Note: the PDK is modified. The flow below ran on IHP SG13G2 with a modified .lib file, in which the cells' delays, pin capacitances and power were randomly rescaled. The results are therefore not those of the original IHP SG13G2. The other PDK files (.lef, .gds, wire RC) are unchanged.

File: src/rtl/life_engine.sv
// rtl/life_engine.sv - sequential Conway's Life engine with load/step/run control
// Registered grid, B3/S23 next-state logic, generation counter and auto-halt.
module life_engine #(
  parameter int GRID_WIDTH  = 8,
  parameter int GRID_HEIGHT = 8,
  parameter int WRAP        = 0,
  parameter int GEN_WIDTH   = 16
) (
  input  logic                            CLK,
  input  logic                            RST_N,
  input  logic                            LOAD,
  input  logic [GRID_WIDTH*GRID_HEIGHT-1:0] LOAD_STATE,
  input  logic                            STEP,
  input  logic                            RUN,
  input  logic [GEN_WIDTH-1:0]            MAX_GEN,
  output logic [GRID_WIDTH*GRID_HEIGHT-1:0] STATE,
  output logic [GEN_WIDTH-1:0]            GENERATION,
  output logic                            STEP_DONE,
  output logic                            STABLE,
  output logic                            EXTINCT,
  output logic                            HALTED
);

  localparam int N = GRID_WIDTH * GRID_HEIGHT;

  if (GRID_WIDTH < 1 || GRID_HEIGHT < 1 ||
      (WRAP != 0 && (GRID_WIDTH < 3 || GRID_HEIGHT < 3))) begin : g_bad_params
    $error("life_engine: grid too small for the selected edge mode");
  end

  typedef enum logic [1:0] {
    S_IDLE    = 2'd0,
    S_RUNNING = 2'd1,
    S_HALTED  = 2'd2
  } fsm_t;

  fsm_t           fsm_q, fsm_d;
  logic [N-1:0]   next_grid;
  logic           advance;
  logic           halt_cond;
  logic           same_next;
  logic [GEN_WIDTH-1:0] gen_inc;

  // Neighbour k follows N, NE, E, SE, S, SW, W, NW; off-grid cells are tied low.
  for (genvar y = 0; y < GRID_HEIGHT; y++) begin : g_row
    for (genvar x = 0; x < GRID_WIDTH; x++) begin : g_col
      logic [7:0] nb;
      logic [3:0] cnt;
      for (genvar k = 0; k < 8; k++) begin : g_nb
        localparam int DX = (k == 1 || k == 2 || k == 3) ? 1 :
                            (k == 5 || k == 6 || k == 7) ? -1 : 0;
        localparam int DY = (k == 0 || k == 1 || k == 7) ? -1 :
                            (k == 3 || k == 4 || k == 5) ? 1 : 0;
        localparam int NX = (WRAP != 0) ? (x + DX + GRID_WIDTH) % GRID_WIDTH : x + DX;
        localparam int NY = (WRAP != 0) ? (y + DY + GRID_HEIGHT) % GRID_HEIGHT : y + DY;
        if (NX >= 0 && NX < GRID_WIDTH && NY >= 0 && NY < GRID_HEIGHT) begin : g_in
          assign nb[k] = STATE[GRID_WIDTH*NY + NX];
        end else begin : g_out
          assign nb[k] = 1'b0;
        end
      end
      always_comb begin
        cnt = 4'd0;
        for (int k = 0; k < 8; k++) cnt = cnt + {3'b000, nb[k]};
      end
      assign next_grid[GRID_WIDTH*y + x] =
        (cnt == 4'd3) | (STATE[GRID_WIDTH*y + x] & (cnt == 4'd2));
    end
  end

  assign gen_inc   = GENERATION + {{(GEN_WIDTH-1){1'b0}}, 1'b1};
  assign same_next = (next_grid == STATE);
  assign halt_cond = same_next || (next_grid == '0) ||
                     ((MAX_GEN != '0) && (gen_inc == MAX_GEN)) || (&gen_inc);

  always_comb begin
    fsm_d   = fsm_q;
    advance = 1'b0;
    case (fsm_q)
      S_IDLE: begin
        if (RUN)       fsm_d   = S_RUNNING;
        else if (STEP) advance = 1'b1;
      end
      S_RUNNING: begin
        if (RUN) advance = 1'b1;
        else     fsm_d   = S_IDLE;
      end
      default: fsm_d = S_HALTED;
    endcase
    if (advance && halt_cond) fsm_d = S_HALTED;
  end

  always_ff @(posedge CLK) begin
    if (!RST_N) begin
      fsm_q      <= S_IDLE;
      STATE      <= '0;
      GENERATION <= '0;
      STEP_DONE  <= 1'b0;
      STABLE     <= 1'b0;
    end else if (LOAD) begin
      fsm_q      <= S_IDLE;
      STATE      <= LOAD_STATE;
      GENERATION <= '0;
      STEP_DONE  <= 1'b0;
      STABLE     <= 1'b0;
    end else begin
      fsm_q     <= fsm_d;
      STEP_DONE <= advance;
      if (advance) begin
        STATE      <= next_grid;
        GENERATION <= gen_inc;
        if (same_next) STABLE <= 1'b1;
      end
    end
  end

  assign EXTINCT = (STATE == '0);
  assign HALTED  = (fsm_q == S_HALTED);

endmodule
File: config.mk
export PLATFORM = ihp-sg13g2
export DESIGN_NAME = life_engine
export DESIGN_NICKNAME = d
export VERILOG_FILES = /design/src/rtl/life_engine.sv
export SDC_FILE = /design/constraint.sdc
export NUM_CORES = 1
export LEC_CHECK = 0
export BUFFER_PORTS_ARGS = -buffer_cell sg13g2_buf_4
export CAP_MARGIN = 20
export CORE_AREA = 20 20 251 346
export CTS_CLUSTER_DIAMETER = 50
export CTS_CLUSTER_SIZE = 4
export DETAILED_ROUTE_END_ITERATION = 16
export DIE_AREA = 0 0 271 366
export LIB_FILES = /design/modified/sg13g2_stdcell_typ_1p20V_25C.lib
export PLACE_DENSITY = 0.67
export SYNTH_ARGS = -nofsm -noshare
export SYNTH_HDL_FRONTEND = slang
export SYNTH_SLANG_ARGS = --single-unit
File: constraint.sdc
create_clock -name CLK -period 3.3 [get_ports CLK]
set_clock_uncertainty 0.2 [all_clocks]
set_input_delay 0.33 -clock CLK [delete_from_list [all_inputs] [get_ports CLK]]
set_output_delay 0.33 -clock CLK [all_outputs]
set_load 0.02 [all_outputs]
File: ihp-sg13g2_excerpts/config.mk
# Excerpt of ihp-sg13g2/config.mk
# The design's config.mk overrides what is set with ?=.
export DONT_USE_CELLS += \
sg13g2_lgcp_1 \
sg13g2_sighold \
sg13g2_slgcp_1 \
sg13g2_dfrbp_2
export CORE_MARGIN ?= 17.5
export PLACE_DENSITY ?= 0.65
export MIN_ROUTING_LAYER    ?= Metal2
export MAX_ROUTING_LAYER    ?= Metal5
File: ihp-sg13g2_excerpts/tech.lef
# Excerpt of ihp-sg13g2/lef/sg13g2_tech.lef
LAYER Metal2
  TYPE ROUTING ;
  DIRECTION VERTICAL ;
  PITCH 0.48 ;
  WIDTH 0.20 ;
END Metal2
LAYER Metal3
  TYPE ROUTING ;
  DIRECTION HORIZONTAL ;
  PITCH 0.42 ;
  WIDTH 0.20 ;
END Metal3
LAYER Metal4
  TYPE ROUTING ;
  DIRECTION VERTICAL ;
  PITCH 0.48 ;
  WIDTH 0.20 ;
END Metal4
LAYER Metal5
  TYPE ROUTING ;
  DIRECTION HORIZONTAL ;
  PITCH 0.42 ;
  WIDTH 0.20 ;
END Metal5
# Excerpt of ihp-sg13g2/lef/sg13g2_stdcell.lef
SITE CoreSite
  CLASS CORE ;
  SIZE 0.48 BY 3.78 ;
END CoreSite
File: ihp-sg13g2_excerpts/setRC.tcl
# Excerpt of ihp-sg13g2/setRC.tcl
# Resistance in kohm and capacitance in pF, per um of wire. Final timing uses extracted values instead.
set_layer_rc -layer Metal2 -resistance 2.53519E-03 -capacitance 1.69121E-04
set_layer_rc -layer Metal3 -resistance 1.54329E-03 -capacitance 1.82832E-04
set_layer_rc -layer Metal4 -resistance 6.31424E-04 -capacitance 1.66454E-04
set_layer_rc -layer Metal5 -resistance 6.84051E-04 -capacitance 8.57431E-05
set_wire_rc -signal -resistance 2.07259E-03 -capacitance 1.73072E-04
set_wire_rc -clock -resistance 2.48603E-03 -capacitance 1.44812E-04
File: ihp-sg13g2_excerpts/modified/cells.lib
/* modified .lib: these are not the original PDK's values */
/* An excerpt, not the whole library; the values are the modified ones that the flow read. Cells:
   for some kinds of gate, the type with the most instances after synthesis (run 1). Some cells of
   the worst setup path after layout (run 1) are included. Delay tables are given for some arcs of
   that path, cut to the rows and columns near its slews and loads. Further tables are examples,
   with their first few index points only. Everything else is left out. */
/* /design/modified/sg13g2_stdcell_typ_1p20V_25C.lib (modified) */
library (sg13g2_stdcell_typ_1p20V_25C) {
  delay_model : table_lookup;
  capacitive_load_unit (1,pf);
  leakage_power_unit : "1pW";
  time_unit : "1ns";
  voltage_unit : "1V";
  nom_voltage : 1.2;
  power_lut_template (POWER_7x7ds1) {
    variable_1 : input_transition_time;
    variable_2 : total_output_net_capacitance;
  }
  lu_table_template (TIMING_DELAY_7x7ds1) {
    variable_1 : input_net_transition;
    variable_2 : total_output_net_capacitance;
  }
  power_lut_template (passive_POWER_7x1ds1) {
    variable_1 : input_transition_time;
  }
  cell (sg13g2_a21oi_1) {
    area : 9.072;
    cell_leakage_power : 57.2385;
    pin (Y) {
      direction : "output";
      function : "!((A1*A2)+B1)";
    }
    pin (A1) {
      direction : "input";
      capacitance : 0.00201933;
    }
    pin (A2) {
      direction : "input";
      capacitance : 0.00204316;
    }
    pin (B1) {
      direction : "input";
      capacitance : 0.00192845;
    }
  }
  cell (sg13g2_a21oi_2) {
    area : 14.5152;
    pin (Y) {
      direction : "output";
      function : "!((A1*A2)+B1)";
      timing () {
        related_pin : "A2";
        timing_sense : negative_unate;
        timing_type : combinational;
        cell_rise (TIMING_DELAY_7x7ds1) {
          index_1 ("0.0186, 0.0966, 0.174");
          index_2 ("0.001, 0.0468");
          values ( \
            "0.055585, 0.202438", \
            "0.085618, 0.238553", \
            "0.103043, 0.268893" \
          );
        }
      }
    }
    pin (A1) {
      direction : "input";
      capacitance : 0.00389474;
    }
    pin (A2) {
      direction : "input";
      capacitance : 0.00407379;
    }
    pin (B1) {
      direction : "input";
      capacitance : 0.00377887;
    }
  }
  cell (sg13g2_and2_1) {
    area : 9.072;
    cell_leakage_power : 143.114;
    pin (X) {
      direction : "output";
      function : "(A*B)";
      timing () {
        related_pin : "A";
        timing_sense : positive_unate;
        timing_type : combinational;
        cell_rise (TIMING_DELAY_7x7ds1) {
          index_1 ("0.0186, 0.0966");
          index_2 ("0.001, 0.0234, 0.039");
          values ( \
            "0.0629826, 0.128328, 0.169846", \
            "0.0935628, 0.159833, 0.201278" \
          );
        }
      }
    }
    pin (A) {
      direction : "input";
      capacitance : 0.00195777;
    }
    pin (B) {
      direction : "input";
      capacitance : 0.00195281;
    }
  }
  cell (sg13g2_buf_1) {
    area : 7.2576;
    cell_leakage_power : 97.079;
    pin (X) {
      direction : "output";
      function : "A";
      timing () {
        related_pin : "A";
        timing_sense : positive_unate;
        timing_type : combinational;
        cell_fall (TIMING_DELAY_7x7ds1) {
          index_1 ("0.0186, 0.0966, 0.174, 0.3294");
          index_2 ("0.039, 0.0648, 0.108");
          values ( \
            "0.171329, 0.240202, 0.355375", \
            "0.212502, 0.28143, 0.396618", \
            "0.238226, 0.307338, 0.422479", \
            "0.275462, 0.344651, 0.45983" \
          );
        }
      }
      internal_power () {
        related_pin : "A";
        rise_power (POWER_7x7ds1) {
          index_1 ("0.0186, 0.0966");
          index_2 ("0.001, 0.0234");
          values ( \
            "0.00548584, 0.00587944", \
            "0.00522533, 0.00554795" \
          );
        }
      }
    }
    pin (A) {
      direction : "input";
      capacitance : 0.00153911;
    }
  }
  cell (sg13g2_dfrbpq_1) {
    area : 48.9888;
    cell_leakage_power : 413.518;
    pin (Q) {
      direction : "output";
      function : "IQ";
      timing () {
        related_pin : "CLK";
        timing_sense : non_unate;
        timing_type : rising_edge;
        cell_fall (TIMING_DELAY_7x7ds1) {
          index_1 ("0.0186, 0.0966");
          index_2 ("0.0234, 0.039");
          values ( \
            "0.192389, 0.224233", \
            "0.227105, 0.259075" \
          );
        }
      }
    }
    pin (CLK) {
      direction : "input";
      capacitance : 0.00276968;
      internal_power () {
        rise_power (passive_POWER_7x1ds1) {
          index_1 ("0.0186, 0.0966, 0.174");
          values ( \
            "0.0100526, 0.00970106, 0.00972508" \
          );
        }
      }
    }
    pin (D) {
      direction : "input";
      capacitance : 0.00141962;
    }
    pin (RESET_B) {
      direction : "input";
      capacitance : 0.00508666;
    }
    ff (IQ,IQN) {
      clear : "RESET_B'";
      clocked_on : "CLK";
      next_state : "D";
    }
  }
  cell (sg13g2_inv_1) {
    area : 5.4432;
    cell_leakage_power : 44.7323;
    pin (Y) {
      direction : "output";
      function : "!(A)";
      timing () {
        related_pin : "A";
        timing_sense : negative_unate;
        timing_type : combinational;
        cell_rise (TIMING_DELAY_7x7ds1) {
          index_1 ("0.0186, 0.0966, 0.174");
          index_2 ("0.0234, 0.039, 0.0648, 0.108");
          values ( \
            "0.140929, 0.212707, 0.331195, 0.529382", \
            "0.211449, 0.286088, 0.404959, 0.603324", \
            "0.26731, 0.350653, 0.474682, 0.673719" \
          );
        }
      }
    }
    pin (A) {
      direction : "input";
      capacitance : 0.00220794;
    }
  }
  cell (sg13g2_mux2_1) {
    area : 18.144;
    cell_leakage_power : 248.802;
    pin (X) {
      direction : "output";
      function : "(!S*A0)+(S*A1)";
      timing () {
        related_pin : "A0";
        timing_sense : positive_unate;
        timing_type : combinational;
        cell_rise (TIMING_DELAY_7x7ds1) {
          index_1 ("0.0186, 0.0966");
          index_2 ("0.001, 0.0234");
          values ( \
            "0.0855388, 0.162", \
            "0.12399, 0.200812" \
          );
        }
      }
    }
    pin (A0) {
      direction : "input";
      capacitance : 0.00233566;
    }
    pin (A1) {
      direction : "input";
      capacitance : 0.00242307;
    }
    pin (S) {
      direction : "input";
      capacitance : 0.00424226;
    }
  }
  cell (sg13g2_nand2_1) {
    area : 7.2576;
    cell_leakage_power : 58.4968;
    pin (Y) {
      direction : "output";
      function : "!(A*B)";
    }
    pin (A) {
      direction : "input";
      capacitance : 0.00210673;
    }
    pin (B) {
      direction : "input";
      capacitance : 0.00217403;
    }
  }
  cell (sg13g2_nand3b_1) {
    area : 12.7008;
    pin (Y) {
      direction : "output";
      function : "!(!A_N*B*C)";
      timing () {
        related_pin : "C";
        timing_sense : negative_unate;
        timing_type : combinational;
        cell_rise (TIMING_DELAY_7x7ds1) {
          index_1 ("0.0186, 0.0966");
          index_2 ("0.001, 0.0234, 0.039");
          values ( \
            "0.0494701, 0.150911, 0.219265", \
            "0.0975392, 0.21956, 0.289367" \
          );
        }
      }
    }
    pin (A_N) {
      direction : "input";
      capacitance : 0.00162247;
    }
    pin (B) {
      direction : "input";
      capacitance : 0.00217036;
    }
    pin (C) {
      direction : "input";
      capacitance : 0.00218258;
    }
  }
  cell (sg13g2_nor2_1) {
    area : 7.2576;
    cell_leakage_power : 71.3142;
    pin (Y) {
      direction : "output";
      function : "!(A+B)";
    }
    pin (A) {
      direction : "input";
      capacitance : 0.00282783;
    }
    pin (B) {
      direction : "input";
      capacitance : 0.00271473;
    }
  }
  cell (sg13g2_nor4_1) {
    area : 10.8864;
    pin (Y) {
      direction : "output";
      function : "!(A+B+C+D)";
      timing () {
        related_pin : "B";
        timing_sense : negative_unate;
        timing_type : combinational;
        cell_rise (TIMING_DELAY_7x7ds1) {
          index_1 ("0.0966, 0.174, 0.3294");
          index_2 ("0.001, 0.0234, 0.039");
          values ( \
            "0.123792, 0.367737, 0.535033", \
            "0.139043, 0.386851, 0.554497", \
            "0.160557, 0.423338, 0.591783" \
          );
        }
      }
    }
    pin (A) {
      direction : "input";
      capacitance : 0.00277768;
    }
    pin (B) {
      direction : "input";
      capacitance : 0.00279279;
    }
    pin (C) {
      direction : "input";
      capacitance : 0.00276427;
    }
    pin (D) {
      direction : "input";
      capacitance : 0.00263431;
    }
  }
  cell (sg13g2_o21ai_1) {
    area : 9.072;
    cell_leakage_power : 74.7176;
    pin (Y) {
      direction : "output";
      function : "!((A1+A2)*B1)";
      timing () {
        related_pin : "A1";
        timing_sense : negative_unate;
        timing_type : combinational;
        cell_rise (TIMING_DELAY_7x7ds1) {
          index_1 ("0.0186, 0.0966");
          index_2 ("0.001, 0.0234");
          values ( \
            "0.070852, 0.237045", \
            "0.101069, 0.271394" \
          );
        }
      }
    }
    pin (A1) {
      direction : "input";
      capacitance : 0.00323669;
    }
    pin (A2) {
      direction : "input";
      capacitance : 0.00320698;
    }
    pin (B1) {
      direction : "input";
      capacitance : 0.00308124;
    }
  }
  cell (sg13g2_or2_1) {
    area : 9.072;
    cell_leakage_power : 89.6181;
    pin (X) {
      direction : "output";
      function : "(A+B)";
    }
    pin (A) {
      direction : "input";
      capacitance : 0.00185156;
    }
    pin (B) {
      direction : "input";
      capacitance : 0.00172284;
    }
  }
  cell (sg13g2_or4_1) {
    area : 14.5152;
    pin (X) {
      direction : "output";
      function : "(A+B+C+D)";
      timing () {
        related_pin : "B";
        timing_sense : positive_unate;
        timing_type : combinational;
        cell_fall (TIMING_DELAY_7x7ds1) {
          index_1 ("0.174, 0.3294");
          index_2 ("0.001, 0.0234");
          values ( \
            "0.207168, 0.286975", \
            "0.235132, 0.317619" \
          );
        }
      }
    }
    pin (A) {
      direction : "input";
      capacitance : 0.00194089;
    }
    pin (B) {
      direction : "input";
      capacitance : 0.00187286;
    }
    pin (C) {
      direction : "input";
      capacitance : 0.00184829;
    }
    pin (D) {
      direction : "input";
      capacitance : 0.00178672;
    }
  }
  cell (sg13g2_tiehi) {
    area : 7.2576;
    cell_leakage_power : 27.8717;
    pin (L_HI) {
      direction : "output";
      function : "1";
    }
  }
  cell (sg13g2_xnor2_1) {
    area : 14.5152;
    cell_leakage_power : 173.343;
    pin (Y) {
      direction : "output";
      function : "!(A^B)";
      timing () {
        related_pin : "A";
        timing_sense : non_unate;
        timing_type : combinational;
        cell_rise (TIMING_DELAY_7x7ds1) {
          index_1 ("0.0186, 0.0966");
          index_2 ("0.001, 0.0234, 0.039");
          values ( \
            "0.0718029, 0.246068, 0.364778", \
            "0.108158, 0.28853, 0.40772" \
          );
        }
      }
      internal_power () {
        related_pin : "B";
        rise_power (POWER_7x7ds1) {
          index_1 ("0.0186, 0.0966, 0.174");
          index_2 ("0.001, 0.0234, 0.039");
          values ( \
            "0.00954559, 0.00950592, 0.00928936", \
            "0.00914096, 0.00933014, 0.00928417", \
            "0.00914766, 0.00934687, 0.00928088" \
          );
        }
      }
    }
    pin (A) {
      direction : "input";
      capacitance : 0.00545314;
    }
    pin (B) {
      direction : "input";
      capacitance : 0.00493566;
    }
  }
}
The following results are with the modified .lib, not the original.
[Word level (Yosys, flattened, before mapping)]
Cells that the tools add are included.
Cells by class
  bitwise operators: 129
  multipliers: 0
  mux-type cells: 10
  equal/unequal tests: 136
  divide/modulo/power cells: 0
  reduce and logical (&&, ||, !) cells: 16
  shift-type cells: 0
  magnitude comparators: 0
  $add $sub $neg: 356
Operator list (number)
  adder 4 x 1 -> 4 bit: 169
  equality test 4 x 2 -> 1 bit (second input constant): 122
  adder 3 x 1 -> 4 bit: 60
  adder 2 x 1 -> 3 bit: 63
  zero test 64 bit: 2
  two-way mux 64 bit: 2
  adder 1 x 1 -> 2 bit: 63
  bitwise AND 1 bit: 64
  equality test 64 bit: 1
  bitwise OR 1 bit: 64
  equality test 3 x 2 -> 1 bit (second input constant): 6
  adder 16 x 1 -> 16 bit (second input constant): 1
  equality test 16 bit: 1
  AND reduction 16 bit: 1
  nonzero test 16 bit: 1
  two-way mux 2 bit: 3
  inequality test 3 bit (second input constant): 2
  AND reduction 2 bit: 3
  inequality test 2 bit (second input constant): 2
  case mux 2 bit (2 select lines): 1
  logical OR 1 bit: 3
  two-way mux 1 bit: 3
  OR reduction 3 bit: 1
  equality test 2 x 1 -> 1 bit (second input constant): 1
  7 further kinds: 8
Word-level totals
  bits in latches: 0
  memories kept: 0
  register bits after elaboration: 84
  input bits: 85
  bits in read-only memories: 0
  output and inout port bits: 84
  memory bits (writable): 0

[Longest topological paths before layout]
Gate-level depths: netlist (run 1).
  depth after elaboration: 17
  depth in mapped cells: 17
  mapped depth without buffers: 11

[Worst setup path after synthesis (run 1)]
OpenSTA, ideal clock, no wires.
  kind: register -> register
  start point: register STATE[43]
  end point: register fsm_q[0]
  required time: 2992 ps
  arrival time: 2325 ps
  stages on the path, launching flop included: 15
  setup time: 108 ps
  period minus slack after synthesis: 2633 ps
  setup slack: 667 ps
  cells stage by stage: dfrbpq_1 -> buf_2 -> xnor2_1 -> xnor2_1 -> buf_1 -> mux2_1 -> nand4_1 -> a21oi_1 -> nor4_1 -> or4_1 -> nor4_1 -> nand4_1 -> or4_1 -> buf_4 -> and4_1
Between the ends
  cells in the longest elaborated chain, start to end: 16
RTL lines
  start, declared: line 16  | output logic [GRID_WIDTH*GRID_HEIGHT-1:0] STATE,
  start signal, assigned: line 110  | STATE <= next_grid;
  adder 1 x 1 -> 2 bit: line 64  | for (int k = 0; k < 8; k++) cnt = cnt + {3'b000, nb[k]};
  adder 2 x 1 -> 3 bit: line 64
  adder 3 x 1 -> 4 bit: line 64
  adder 4 x 1 -> 4 bit (4 in a row): line 64
  equality test 4 x 2 -> 1 bit: line 67  | (cnt == 4'd3) | (STATE[GRID_WIDTH*y + x] & (cnt == 4'd2));
  bitwise AND 1 bit: line 67
  bitwise OR 1 bit: line 67
  equality test 64 bit / zero test 64 bit (equally long branches): line 72, 73
  logical OR 1 bit * (2 in a row): line 73  | assign halt_cond = same_next || (next_grid == '0) ||
  logical OR 1 bit *: line 74  | ((MAX_GEN != '0) && (gen_inc == MAX_GEN)) || (&gen_inc);
  logical AND 1 bit *: line 90  | if (advance && halt_cond) fsm_d = S_HALTED;
  OR reduction 3 bit (no line) *
  end signal, assigned: line 107  | fsm_q <= fsm_d;
  end, declared: line 37  | fsm_t fsm_q, fsm_d;
Mark *: on every way between the ends. The rest lies on a longest branch, timed or not.
A chain may end at the register's enable or synchronous reset.

[Worst setup path after layout (run 1)]
  start point: register STATE[32]
  end point: register STABLE
Between the ends
  cells in the longest elaborated chain, start to end: 9
RTL lines
  branches (longest 7 deep; another with adder 4 x 1 -> 4 bit)
  equality test 64 bit *: line 72  | assign same_next = (next_grid == STATE);
  AND reduction 2 bit (no line) *
  end signal, assigned: line 99  | STABLE <= 1'b0;
  end signal, assigned: line 105  | STABLE <= 1'b0;
  end signal, assigned: line 112  | if (same_next) STABLE <= 1'b1;
  end, declared: line 19  | output logic STABLE,
Mark *: on every way between the ends.

[The excerpt's cells in the synthesized netlist (run 1)]
Cells by type
  buf_1: number 449, area 3258.7 um2
  nor2_1: number 403, area 2924.8 um2
  nand2_1: number 340, area 2467.6 um2
  o21ai_1: number 315, area 2857.7 um2
  a21oi_1: number 302, area 2739.7 um2
  xnor2_1: number 238, area 3454.6 um2
  and2_1: number 130, area 1179.4 um2
  dfrbpq_1: number 84, area 4115.1 um2
  inv_1: number 83, area 451.8 um2
  or2_1: number 80, area 725.8 um2
  nor4_1: number 76, area 827.4 um2
  mux2_1: number 72, area 1306.4 um2
  nand3b_1: number 22, area 279.4 um2
  or4_1: number 20, area 290.3 um2
  a21oi_2: number 2, area 29.0 um2
  tiehi: number 1, area 7.3 um2
  types not in the excerpt (17): number 896, area 10018.7 um2
  total: number 3513, area 36933.5 um2

[Worst setup path after layout (run 1), arc by arc]
With extracted wires. A load is pins plus wire; the timer also models wire resistance, so a delay can differ from the table's value at that load.
Start of the path
  kind: register -> register
  clock arrival at the launching flip-flop: 0.2495 ns
Arcs
  dfrbpq_1: arc CLK->Q, transitions rise->fall, wire delay to the input 0.0000 ns, input transition 0.0308 ns, fanout 6, load capacitance 0.0337 pF, arc delay 0.2186 ns, output arrival 0.4680 ns
  buf_1: arc A->X, transitions fall->fall, wire delay to the input 0.0004 ns, input transition 0.0999 ns, fanout 8, load capacitance 0.0398 pF, arc delay 0.2154 ns, output arrival 0.6838 ns
  inv_1: arc A->Y, transitions fall->rise, wire delay to the input 0.0005 ns, input transition 0.1540 ns, fanout 8, load capacitance 0.0538 pF, arc delay 0.4031 ns, output arrival 1.0873 ns
  nor2_1: arc B->Y, transitions rise->fall, wire delay to the input 0.0008 ns, input transition 0.3828 ns, fanout 2, load capacitance 0.0071 pF, arc delay 0.1019 ns, output arrival 1.1900 ns
  nand3b_1: arc C->Y, transitions fall->rise, wire delay to the input 0.0001 ns, input transition 0.0774 ns, fanout 1, load capacitance 0.0040 pF, arc delay 0.1016 ns, output arrival 1.2916 ns
  nand3_1: arc A->Y, transitions rise->fall, wire delay to the input 0.0000 ns, input transition 0.0753 ns, fanout 1, load capacitance 0.0211 pF, arc delay 0.3012 ns, output arrival 1.5928 ns
  nor4_1: arc B->Y, transitions fall->rise, wire delay to the input 0.0006 ns, input transition 0.3205 ns, fanout 1, load capacitance 0.0128 pF, arc delay 0.2973 ns, output arrival 1.8906 ns
  nand4_1: arc A->Y, transitions rise->fall, wire delay to the input 0.0002 ns, input transition 0.2543 ns, fanout 1, load capacitance 0.0110 pF, arc delay 0.3346 ns, output arrival 2.2255 ns
  or4_1: arc B->X, transitions fall->fall, wire delay to the input 0.0002 ns, input transition 0.2838 ns, fanout 1, load capacitance 0.0032 pF, arc delay 0.2350 ns, output arrival 2.4607 ns
  nor4_1: arc A->Y, transitions fall->rise, wire delay to the input 0.0000 ns, input transition 0.0410 ns, fanout 1, load capacitance 0.0066 pF, arc delay 0.1726 ns, output arrival 2.6332 ns
  nand4_1: arc A->Y, transitions rise->fall, wire delay to the input 0.0001 ns, input transition 0.1688 ns, fanout 1, load capacitance 0.0036 pF, arc delay 0.1945 ns, output arrival 2.8278 ns
  or4_1: arc A->X, transitions fall->fall, wire delay to the input 0.0000 ns, input transition 0.1553 ns, fanout 3, load capacitance 0.0215 pF, arc delay 0.2788 ns, output arrival 3.1067 ns
  a21oi_2: arc A2->Y, transitions fall->rise, wire delay to the input 0.0004 ns, input transition 0.0987 ns, fanout 1, load capacitance 0.0047 pF, arc delay 0.0984 ns, output arrival 3.2055 ns
End of the path
  arrival time: 3.2055 ns
  required time: 3.2196 ns
  setup slack: 0.0141 ns

The following results are with the modified .lib, not the original.
==> impl_metrics.ini, run 1 <==
[run_status]
status = finished with violations
failed_checks = max-fanout violations

[worst_hold_path]
hold_path.class = in2reg

[global_routing]
grt_pass1_vias = 24810
grt_pass1_wl_um = 184700
grt_antenna_before_repair = 0
track_usage_pct = 16.39
globalRoute.totalOverflow = 0
grt_max_degree = 17

[detailed_routing]
finalWirelength_um = 126400
route.metal3.wl_um = 50580
metal2Wirelength_um = 52880
drc_errors = 0
drtAntennaViolNets = 0
drt_iter0_markers = 2917
vias = 27690
avgRoutedWirePerCell_um = 33.33
viasPerCell = 7.299
first_pass_iters = 5
wl_metal4_um = 22310

[synthesis]
syn_area_um2 = 36940
synth_cell_types = 33
postSynthCellCount = 3513
yosysSeqAreaShare_pct = 11.14
yosys.area.top_type = dfrbpq_1
synth_top_area_share_pct = 11.14
avgSynthCellArea_um2 = 10.51
synth_area_leaders = dfrbpq_1 (11%), xnor2_1 (9.4%), buf_1 (8.8%)
ys_seq_elements = 84
ys.flop_type = dfrbpq_1
yosysWarnings = 1

[floorplan]
die_area_um2 = 99190
die_h_um = 366
row_count = 85
die_x_um = 271
core-area_um2 = 74030
io_pins = 169
tapCellCount = 0
initial_utilization_pct = 49.90

[setup_path]
critPathRequiredTime_ps = 3220
critPathCaptureType = register
critical_path.cell_chain = buf_1 -> inv_1 -> nor2_1 -> nand3b_1 -> nand3_1 -> nor4_1 -> nand4_1 -> or4_1 -> nor4_1 -> nand4_1 -> or4_1 -> a21oi_2
startpoint_type = register
path_class = reg2reg
slowest_stage = inv_1
cp.arrival_ps = 3210
slowest_delay_ps = 400
crit_fanout = 8

[finish]
drive_gt1_share_pct = 6.380
fin_area_um2 = 40820
final_net_count = 3868
syn_to_final_growth_pct = 10.52
n_antenna_cell = 0

[power_and_ir_drop]
total_power_w = 0.005821
power_density_nw_per_um2 = 142.6
pwr-share-comb_pct = 55.0
p_leak_nw = 1239
vdd_drop_max_uv = 8208
p_switching_w = 0.002316
p_sw_share_pct = 39.79
p_int_w = 0.003504
clkPwrFrac_pct = 21.5
pwr-share-seq_pct = 23.5

[timing]
finalHoldViolations = 0
period_needed_ps = 3286
fmax_ghz = 0.3043
max-slew-margin-rel_pct = 72.47
finalCritPeriodShare_pct = 99.57
fanout_violations = 1
finalHoldWorstSlack_ps = 53.25
worst_pin_slew_ps = 690.3
slew_violations = 0
setup_viol = 0

[cts]
clock_path_buffers = 2
cts-root-buf = buf_16
cts_inserted_buffers = 17
postCtsHoldBufs = 0
clock_latency_ps = 260
htreeDepth = 4
path_clk_slew_ps = 40
numClockSinks = 84
cts_tree = built

[run]
cap_viol_max_count = 0

[placement]
routabilityCongestion = 0.7123
dp_hpwl_um = 106700
port_buffers = 168
placed_area_um2 = 39610
[final cells by class]
class	instances	area, um^2
timing repair buffer	678	6207
inverter	83	453.6
fill	4515	33210
multi-input combinational	2835	28490
sequential	84	4115
tie	84	609.6
clock buffer	29	945.3
[routing by layer]
metal | share of wire, % | GRT usage, % | vias up
Metal3 | 40 | 23.02 | 2404
Metal2 | 42 | 39.43 | 12550
Metal5 | 0.51 | 0 | -
Metal4 | 18 | 5.422 | 116
Metal1 | - | - | 12620
[power groups by stage]
stage / sequential, W / clock (W) / combinational (W)
CTS: 0.00137 / 0.00127 / 0.00306
finish: 0.00137 / 0.00125 / 0.00320
global route: 0.00138 / 0.00131 / 0.00343
global placement: 0.00138 / 0 / 0.00298
detailed placement: 0.00138 / 0 / 0.00304
floorplan: 0.00136 / 0 / 0.00216
[worst paths after layout]
path	start	to	slack, ps	cells past startpoint
setup / recovery	STATE[32]	STABLE	10	12
hold / removal	LOAD_STATE[19]	STATE[19]	50	3
hold reg to reg	GENERATION[6]	GENERATION[6]	160	2
setup reg to reg	STATE[32]	STABLE	10	12
[stage by stage]
stage | utilization [%] | worst slack [ps] | std cells | TNS [ps]
after floorplan | - | 667.1 | 3596 | 0
after global placement | 53.51 | 101.0 | 3739 | 0
after detailed placement | 53.51 | 84.04 | 3739 | 0
after CTS | 54.79 | 57.58 | 3768 | 0
after global routing | 55.14 | -19.63 | 3793 | -33.42
final | 55.14 | 14.13 | 3793 | 0
[cells in the final DEF (no fill, tap or decap), types with 43 or more instances in the layout]
cell type,instances
nand2_1,337
buf_4,181
a21o_1,85
nor3_1,126
xnor2_1,238
a221oi_1,95
and2_1,130
mux2_1,72
xor2_1,43
buf_1,476
nand4_1,69
a22oi_1,108
or2_1,80
nor2_1,403
o21ai_1,315
nor4_1,74
nand2b_1,52
nand3_1,122
a21oi_1,300
tiehi,84
dfrbpq_1,84
inv_1,82
[synthesized netlist by cell type, types with 22 or more instances]
| library cell | instances |
|---|---|
| a21o_1 | 85 |
| a21oi_1 | 302 |
| a221oi_1 | 95 |
| a22oi_1 | 108 |
| and2_1 | 130 |
| and3_1 | 40 |
| and4_1 | 23 |
| buf_1 | 449 |
| buf_2 | 55 |
| dfrbpq_1 | 84 |
| inv_1 | 83 |
| mux2_1 | 72 |
| nand2_1 | 340 |
| nand2b_1 | 52 |
| nand3_1 | 122 |
| nand3b_1 | 22 |
| nand4_1 | 69 |
| nor2_1 | 403 |
| nor2b_1 | 33 |
| nor3_1 | 126 |
| nor4_1 | 76 |
| o21ai_1 | 315 |
| or2_1 | 80 |
| or3_1 | 38 |
| xnor2_1 | 238 |
| xor2_1 | 43 |
[worst max-delay path, delay by kind of cell (launching register included)]
family / cells / cell delay, ps
AND/OR/NAND/NOR: 9 / 2010
AO/OA/AOI/OAI: 1 / 100
flip-flops: 1 / 220
buffers and inverters: 2 / 620
[kinds of logic (layout without fill, tap and decap cells)]
group           count (synthesis)  in the layout  share of synthesized area (%)
simple gates                 1575           1575                          37.37
xor+xnor                      281            281                          11.04
buf+inv                       593            790                          11.82
other cells                     1             84                        0.01965
mux                            72             72                          3.537
compound gates                907            907                          25.06
flops                          84             84                          11.14
[flip-flops by register name (all words and copies together) (netlist names)]
name / flops
fsm_q: 2
STABLE: 1
STEP_DONE: 1
STATE: 64
GENERATION: 16
[what timing repair did]
item	CTS	global route
resized for setup	0	18
endpoints found under the hold margin	0	0
setup buffers	0	25
endpoints found under the setup margin	0	4
Note: power is estimated with default switching activity, not from simulation.
==> run 2, diff against run 1 <==
- ABC_AREA: unset -> 1
- CORE_AREA: 20 20 251 346 -> 20 20 231 318
- DIE_AREA: 0 0 271 366 -> 0 0 251 338
- PLACE_DENSITY: 0.67 -> unset
- PLACE_DENSITY_LB_ADDON: unset -> 0.3
The following results are with the modified .lib, not the original.
==> run 2 against run 1 <==
  * The flow still finishes with violations (max-fanout violations)
  * Wire length down 35%
  * Clock-buffer cell count unchanged
  * Die area down 14%
  * Critical path type unchanged
  * Largest cell class unchanged
==> impl_metrics.ini, run 2 <==
[run_status]
status = finished with violations
failed_checks = max-fanout violations

[synthesis]
synth_cell_types = 40
synth_top_area_share_pct = 23.16
postSynthCellCount = 2811
ys_seq_elements = 84
synth_area_leaders = nor2_1 (23%), dfrbpq_1 (13%), nor3_2 (9.5%)
avgSynthCellArea_um2 = 10.97
synth_most_common_cell = nor2_1
yosysSeqAreaShare_pct = 13.34
yosysWarnings = 1
syn_area_um2 = 30840
synth.cells.most_frequent = nor2_1 (984), nor3_1 (237), nor2_2 (212)
ys.flop_type = dfrbpq_1
yosys.area.top_type = nor2_1

[cts]
cts-root-buf = buf_16
clock_path_buffers = 2
htreeDepth = 4
cts_setup_buffers = 0
path_clk_slew_ps = 30
cts_inserted_buffers = 17
clock_latency_ps = 250
numClockSinks = 84
cts_tree = built

[floorplan]
io_pins = 169
die_h_um = 338
tapCellCount = 0
core-area_um2 = 62130
initial_utilization_pct = 49.64
die_x_um = 251
row_count = 78
die_area_um2 = 84840

[placement]
place_ws_ps = 152.7
routabilityCongestion = 0.5505
port_buffers = 168
dp_hpwl_um = 69190

[setup_path]
path_class = reg2reg
cp.arrival_ps = 2900
critPathRequiredTime_ps = 3240
startpoint_type = register
critPathCaptureType = register
crit_fanout = 8
reg2regPathDepth = 18

[detailed_routing]
metal2Wirelength_um = 40130
drtAntennaViolNets = 0
drt_iter0_markers = 1405
drc_errors = 0
first_pass_iters = 7
highest-signal-layer = Metal5
avgRoutedWirePerCell_um = 26.94
vias = 19060
finalWirelength_um = 82590
wl_metal4_um = 9506
viasPerCell = 6.215
route.metal3.wl_um = 32770

[timing]
slew_violations = 0
period_needed_ps = 2966
rsz0062_at_grt = no
fanout_violations = 1
setup_viol = 0
fmax_ghz = 0.3372
finalCritPeriodShare_pct = 89.87
fin_ws_ps = 334.2
max-slew-margin-rel_pct = 84.25
worst_pin_slew_ps = 395.0
finalHoldViolations = 0
tns_ps = 0

[finish]
top_regs = STATE: 64 flops, GENERATION: 16 flops, fsm_q: 2 flops
layout_commonest_cell = nor2_1
regMostFlops = STATE
n_antenna_cell = 0
syn_to_final_growth_pct = 5.789
layout_common_cells = nor2_1 (984), nor3_1 (237), nor2_2 (212)
drive_gt1_share_pct = 23.42
largest_register_ffs = 64
final_net_count = 3141

[run]
cap_viol_max_count = 0

[global_routing]
grt_max_degree = 17
globalRoute.totalOverflow = 0
grt_pass1_wl_um = 123500
grt_pass1_vias = 17390
track_usage_pct = 12.81
grt_antenna_before_repair = 0

[power_and_ir_drop]
total_power_w = 0.005030
p_sw_share_pct = 37.21
p_switching_w = 0.001872
pwr-share-seq_pct = 27.9
p_leak_nw = 1097
vdd_drop_max_uv = 6784
power_density_nw_per_um2 = 154.2
p_int_w = 0.003157
pwr-share-comb_pct = 48.2
clkPwrFrac_pct = 23.9

[worst_hold_path]
hold_path.class = reg2reg
hold_depth = 1
## run 2: cell count changes in the layout (fill, tap and decap cells not counted), moves of 196 or more
cell	change
nor2_1	+581
buf_1	-317
nand2_1	-263
o21ai_1	-224
nor2_2	+212
a21oi_1	-208
xnor2_1	-196
## run 2: per-layer routing
layer / track usage (%) / vias to the layer above
Metal1: - / 9476
Metal2: 32.77 / 8461
Metal3: 17.96 / 1092
Metal4: 2.303 / 27
Metal5: 0 / -
## run 2: power by group through the flow
stage	clock [W]	combinational (W)	sequential, W
after floorplan	0	0.00191	0.00138
after global placement	0	0.00230	0.00141
after detailed placement	0	0.00237	0.00142
after CTS	0.00123	0.00239	0.00140
after global routing	0.00128	0.00266	0.00141
final	0.00120	0.00242	0.00140
## run 2: worst max-delay path, stage by stage, from the launching register on
cell and delay [ps]:
dfrbpq_1 300, inv_2 100, buf_1 190, a22oi_1 250, nand2_2 230, nor3_1 180, nand2_1 200, nor4_1 170
nand2_1 110, nor2_1 60, nand2_1 110, nor4_1 110, nand2_1 110, nor2b_1 70, nand2_1 90, nor2_1 90
nor2b_2 170, nor2_1 60, nor2_1 50
## run 2: worst paths after layout
path / start / to / slack, ps
worst max register to register: STATE[56] / STABLE / 330
worst min-delay path: fsm_q[1] / fsm_q[0] / 100
worst max-delay path: STATE[56] / STABLE / 330
worst min register to register: fsm_q[1] / fsm_q[0] / 100
## run 2: cell type report
type / count / area (um^2)
Tie cell: 84 / 609.6
Inverter: 268 / 2114
Sequential cell: 84 / 4115
Multi-Input combinational cell: 2272 / 21230
Timing Repair Buffer: 329 / 3611
Fill cell: 3877 / 29500
Clock buffer: 29 / 945.3
## run 2: kinds of logic (layout without fill, tap and decap cells)
logic type,Yosys count,count (layout),share of synthesized area (%)
and+or+nand+nor,1930,1930,56.62
buffers and inverters,454,626,17.80
AOI/OAI and AO/OA,284,284,9.472
DFF,84,84,13.34
xor gates and xnor gates,57,57,2.683
other,1,84,0.02353
muxes,1,1,0.05883
## run 2: what timing repair did
action                                  in CTS  in global routing
hold buffers                                 0                  0
endpoints found under the setup margin       0                  3
gates resized for setup                      0                  3
## run 2: through the flow
| stage | instance area [um^2] | hold WS, ps | util, % | std cells |
|---|---|---|---|---|
| 2_1_floorplan | 31440 | 105.6 | - | 2894 |
| 4_1_cts | 32620 | 55.21 | 52.50 | 3066 |
| 3_5_place_dp | 31670 | 86.68 | 50.98 | 3037 |
| 3_3_place_gp | 31670 | 74.05 | 50.98 | 3037 |
| 5_1_grt | 32630 | 67.11 | 52.51 | 3066 |
| 6_report | 32630 | 95.88 | 52.51 | 3066 |
==> run 3, diff against run 2 <==
- CTS_CLUSTER_SIZE: 4 -> 6
- SKIP_LAST_GASP: unset -> 1
- clock period: 3.3 -> 2.4 ns (I/O delays scaled with it)
The following results are with the modified .lib, not the original.
==> run 3 against run 2 <==
  * The run ends with max-fanout violations, negative setup slack unresolved
  * Worst setup slack got worse by 530 ps
  * Utilization increased by 8.4 points
  * Cell count increased by 17%
  * Via count increased by 12%
  * Non-clock buffer count increased by 528
  * Clock-buffer cell count unchanged
  * Fmax increased by 14%
  * Global-route usage increased by 0.79 points
  * Critical path depth increased by 7
  * Highest routed layer unchanged
==> impl_metrics.ini, run 3 (same netlist as run 2, synthesis figures left out) <==
[finish]
layout_commonest_cell = nor2_1
multi_input_area_um2 = 21950
nFillCells = 3657
seq_area_um2 = 4180
final_net_count = 3669
stdcell_count = 3594
largest_register_ffs = 64
regMostFlops = STATE
fin_area_um2 = 37840
layout_common_cells = nor2_1 (920), buf_1 (562), nor2_2 (276)
top_regs = STATE: 64 flops, GENERATION: 16 flops, fsm_q: 2 flops
drive_gt1_share_pct = 28.38
n_antenna_cell = 0
syn_to_final_growth_pct = 22.70

[detailed_routing]
first_pass_iters = 5
viasPerCell = 5.917
avgRoutedWirePerCell_um = 24.81
drc_errors = 0
vias = 21270
finalWirelength_um = 89150
drt_iter0_markers = 1495
drtAntennaViolNets = 0

[cts]
cts_inserted_buffers = 17
htreeDepth = 4
path_clk_slew_ps = 40
cts-root-buf = buf_16
clock_latency_ps = 250
numClockSinks = 84
clock_path_buffers = 2
cts_tree = built

[timing]
setup_viol = 3
fin_ws_ps = -196.8
fanout_violations = 1
period_needed_ps = 2597
max-slew-margin-rel_pct = 84.92
worst_pin_slew_ps = 378.2
finalHoldViolations = 0
finalCritPeriodShare_pct = 108.2
fmax_ghz = 0.3851
rsz0062_at_grt = yes
slew_violations = 0

[floorplan]
die_h_um = 338
die_x_um = 251
row_count = 78
core-area_um2 = 62130
initial_utilization_pct = 49.64
io_pins = 169
die_area_um2 = 84840
tapCellCount = 0

[setup_path]
critPathRequiredTime_ps = 2340
slowest_stage = dfrbpq_2
slowest_delay_ps = 200
cp_top_family = simple AND/OR/NAND/NOR gates
critPathCaptureType = register
crit_buf_inv = 4
crit_fanout = 4
worst_path_most_repeated_cell = nor2_2
r2r_setup_slack_ps = -200
startpoint_type = register
cp.arrival_ps = 2540
path_class = reg2reg

[run_status]
failed_checks = max-fanout violations, negative setup slack
status = finished with violations

[placement]
routabilityCongestion = 0.5446
dp_hpwl_um = 73880
placed_area_um2 = 35160
dp_cells = 3499
port_buffers = 168

[worst_hold_path]
hold_path.class = in2reg

[global_routing]
grt_pass1_wl_um = 132800
grt_antenna_before_repair = 0
grt_pass1_vias = 19620
grt_max_degree = 17
globalRoute.totalOverflow = 0
track_usage_pct = 13.60

[run]
cap_viol_max_count = 0

[power_and_ir_drop]
vdd_drop_max_uv = 5266
p_leak_nw = 1006
power_density_nw_per_um2 = 198.3
==> run 3: tightest hold or removal path: cells and delay by family <==
family	cells	cell delay (ps)
simple gates	1	40
compound gates	1	70
buf+inv	1	80
==> run 3: where the power goes <==
part	internal (W)	total, W	switching (W)
registers	0.00182	0.00191	0.0000887
clock network	0.00115	0.00169	0.000534
logic	0.00172	0.00390	0.00218
total	0.00470	0.00750	0.00280
==> run 3: area by class of cell <==
class	count	area share [%]
clock buffer	29	2.498
inverter	268	5.653
multi-input combinational	2272	58.00
sequential	84	11.05
tie	84	1.611
timing repair buffer	857	21.19
==> run 3: metal layers <==
| layer | routed length [um] | vias up | global-route usage [%] |
|---|---|---|---|
| Metal5 | 116 | - | 0 |
| Metal4 | 9816 | 12 | 1.974 |
| Metal2 | 44660 | 9506 | 35.15 |
| Metal3 | 34560 | 1219 | 19.15 |
| Metal1 | - | 10530 | - |
==> run 3: path summary, 6_finish.rpt <==
path                  startpoint        end  cells past startpoint
hold reg to reg           STABLE     STABLE                      2
setup reg to reg       STATE[13]   fsm_q[1]                     25
hold / removal    LOAD_STATE[40]  STATE[40]                      3
setup / recovery       STATE[13]   fsm_q[1]                     25
==> run 3: per-stage QoR <==
stage	utilization, %	total power, W	worst slack (ps)	TNS, ps	hold slack [ps]
finish	60.91	0.007503	-196.8	-538.0	40.39
global route	60.91	0.007940	-359.8	-1026	1.404
CTS	59.52	0.007310	-95.36	-222.5	0.3186
detailed placement	56.59	0.005481	-456.7	-1589	83.02
global placement	56.59	0.005372	-427.2	-1517	77.80
floorplan	-	0.004522	31.52	0	105.6
==> run 3: repair_timing <==
action / in CTS / in global routing
setup buffers: 25 / 33
setup endpoints to repair: 3 / 16
hold endpoints to repair: 10 / 0
pin swaps: 36 / 61
gates resized for setup: 131 / 132
hold buffers: 10 / 0
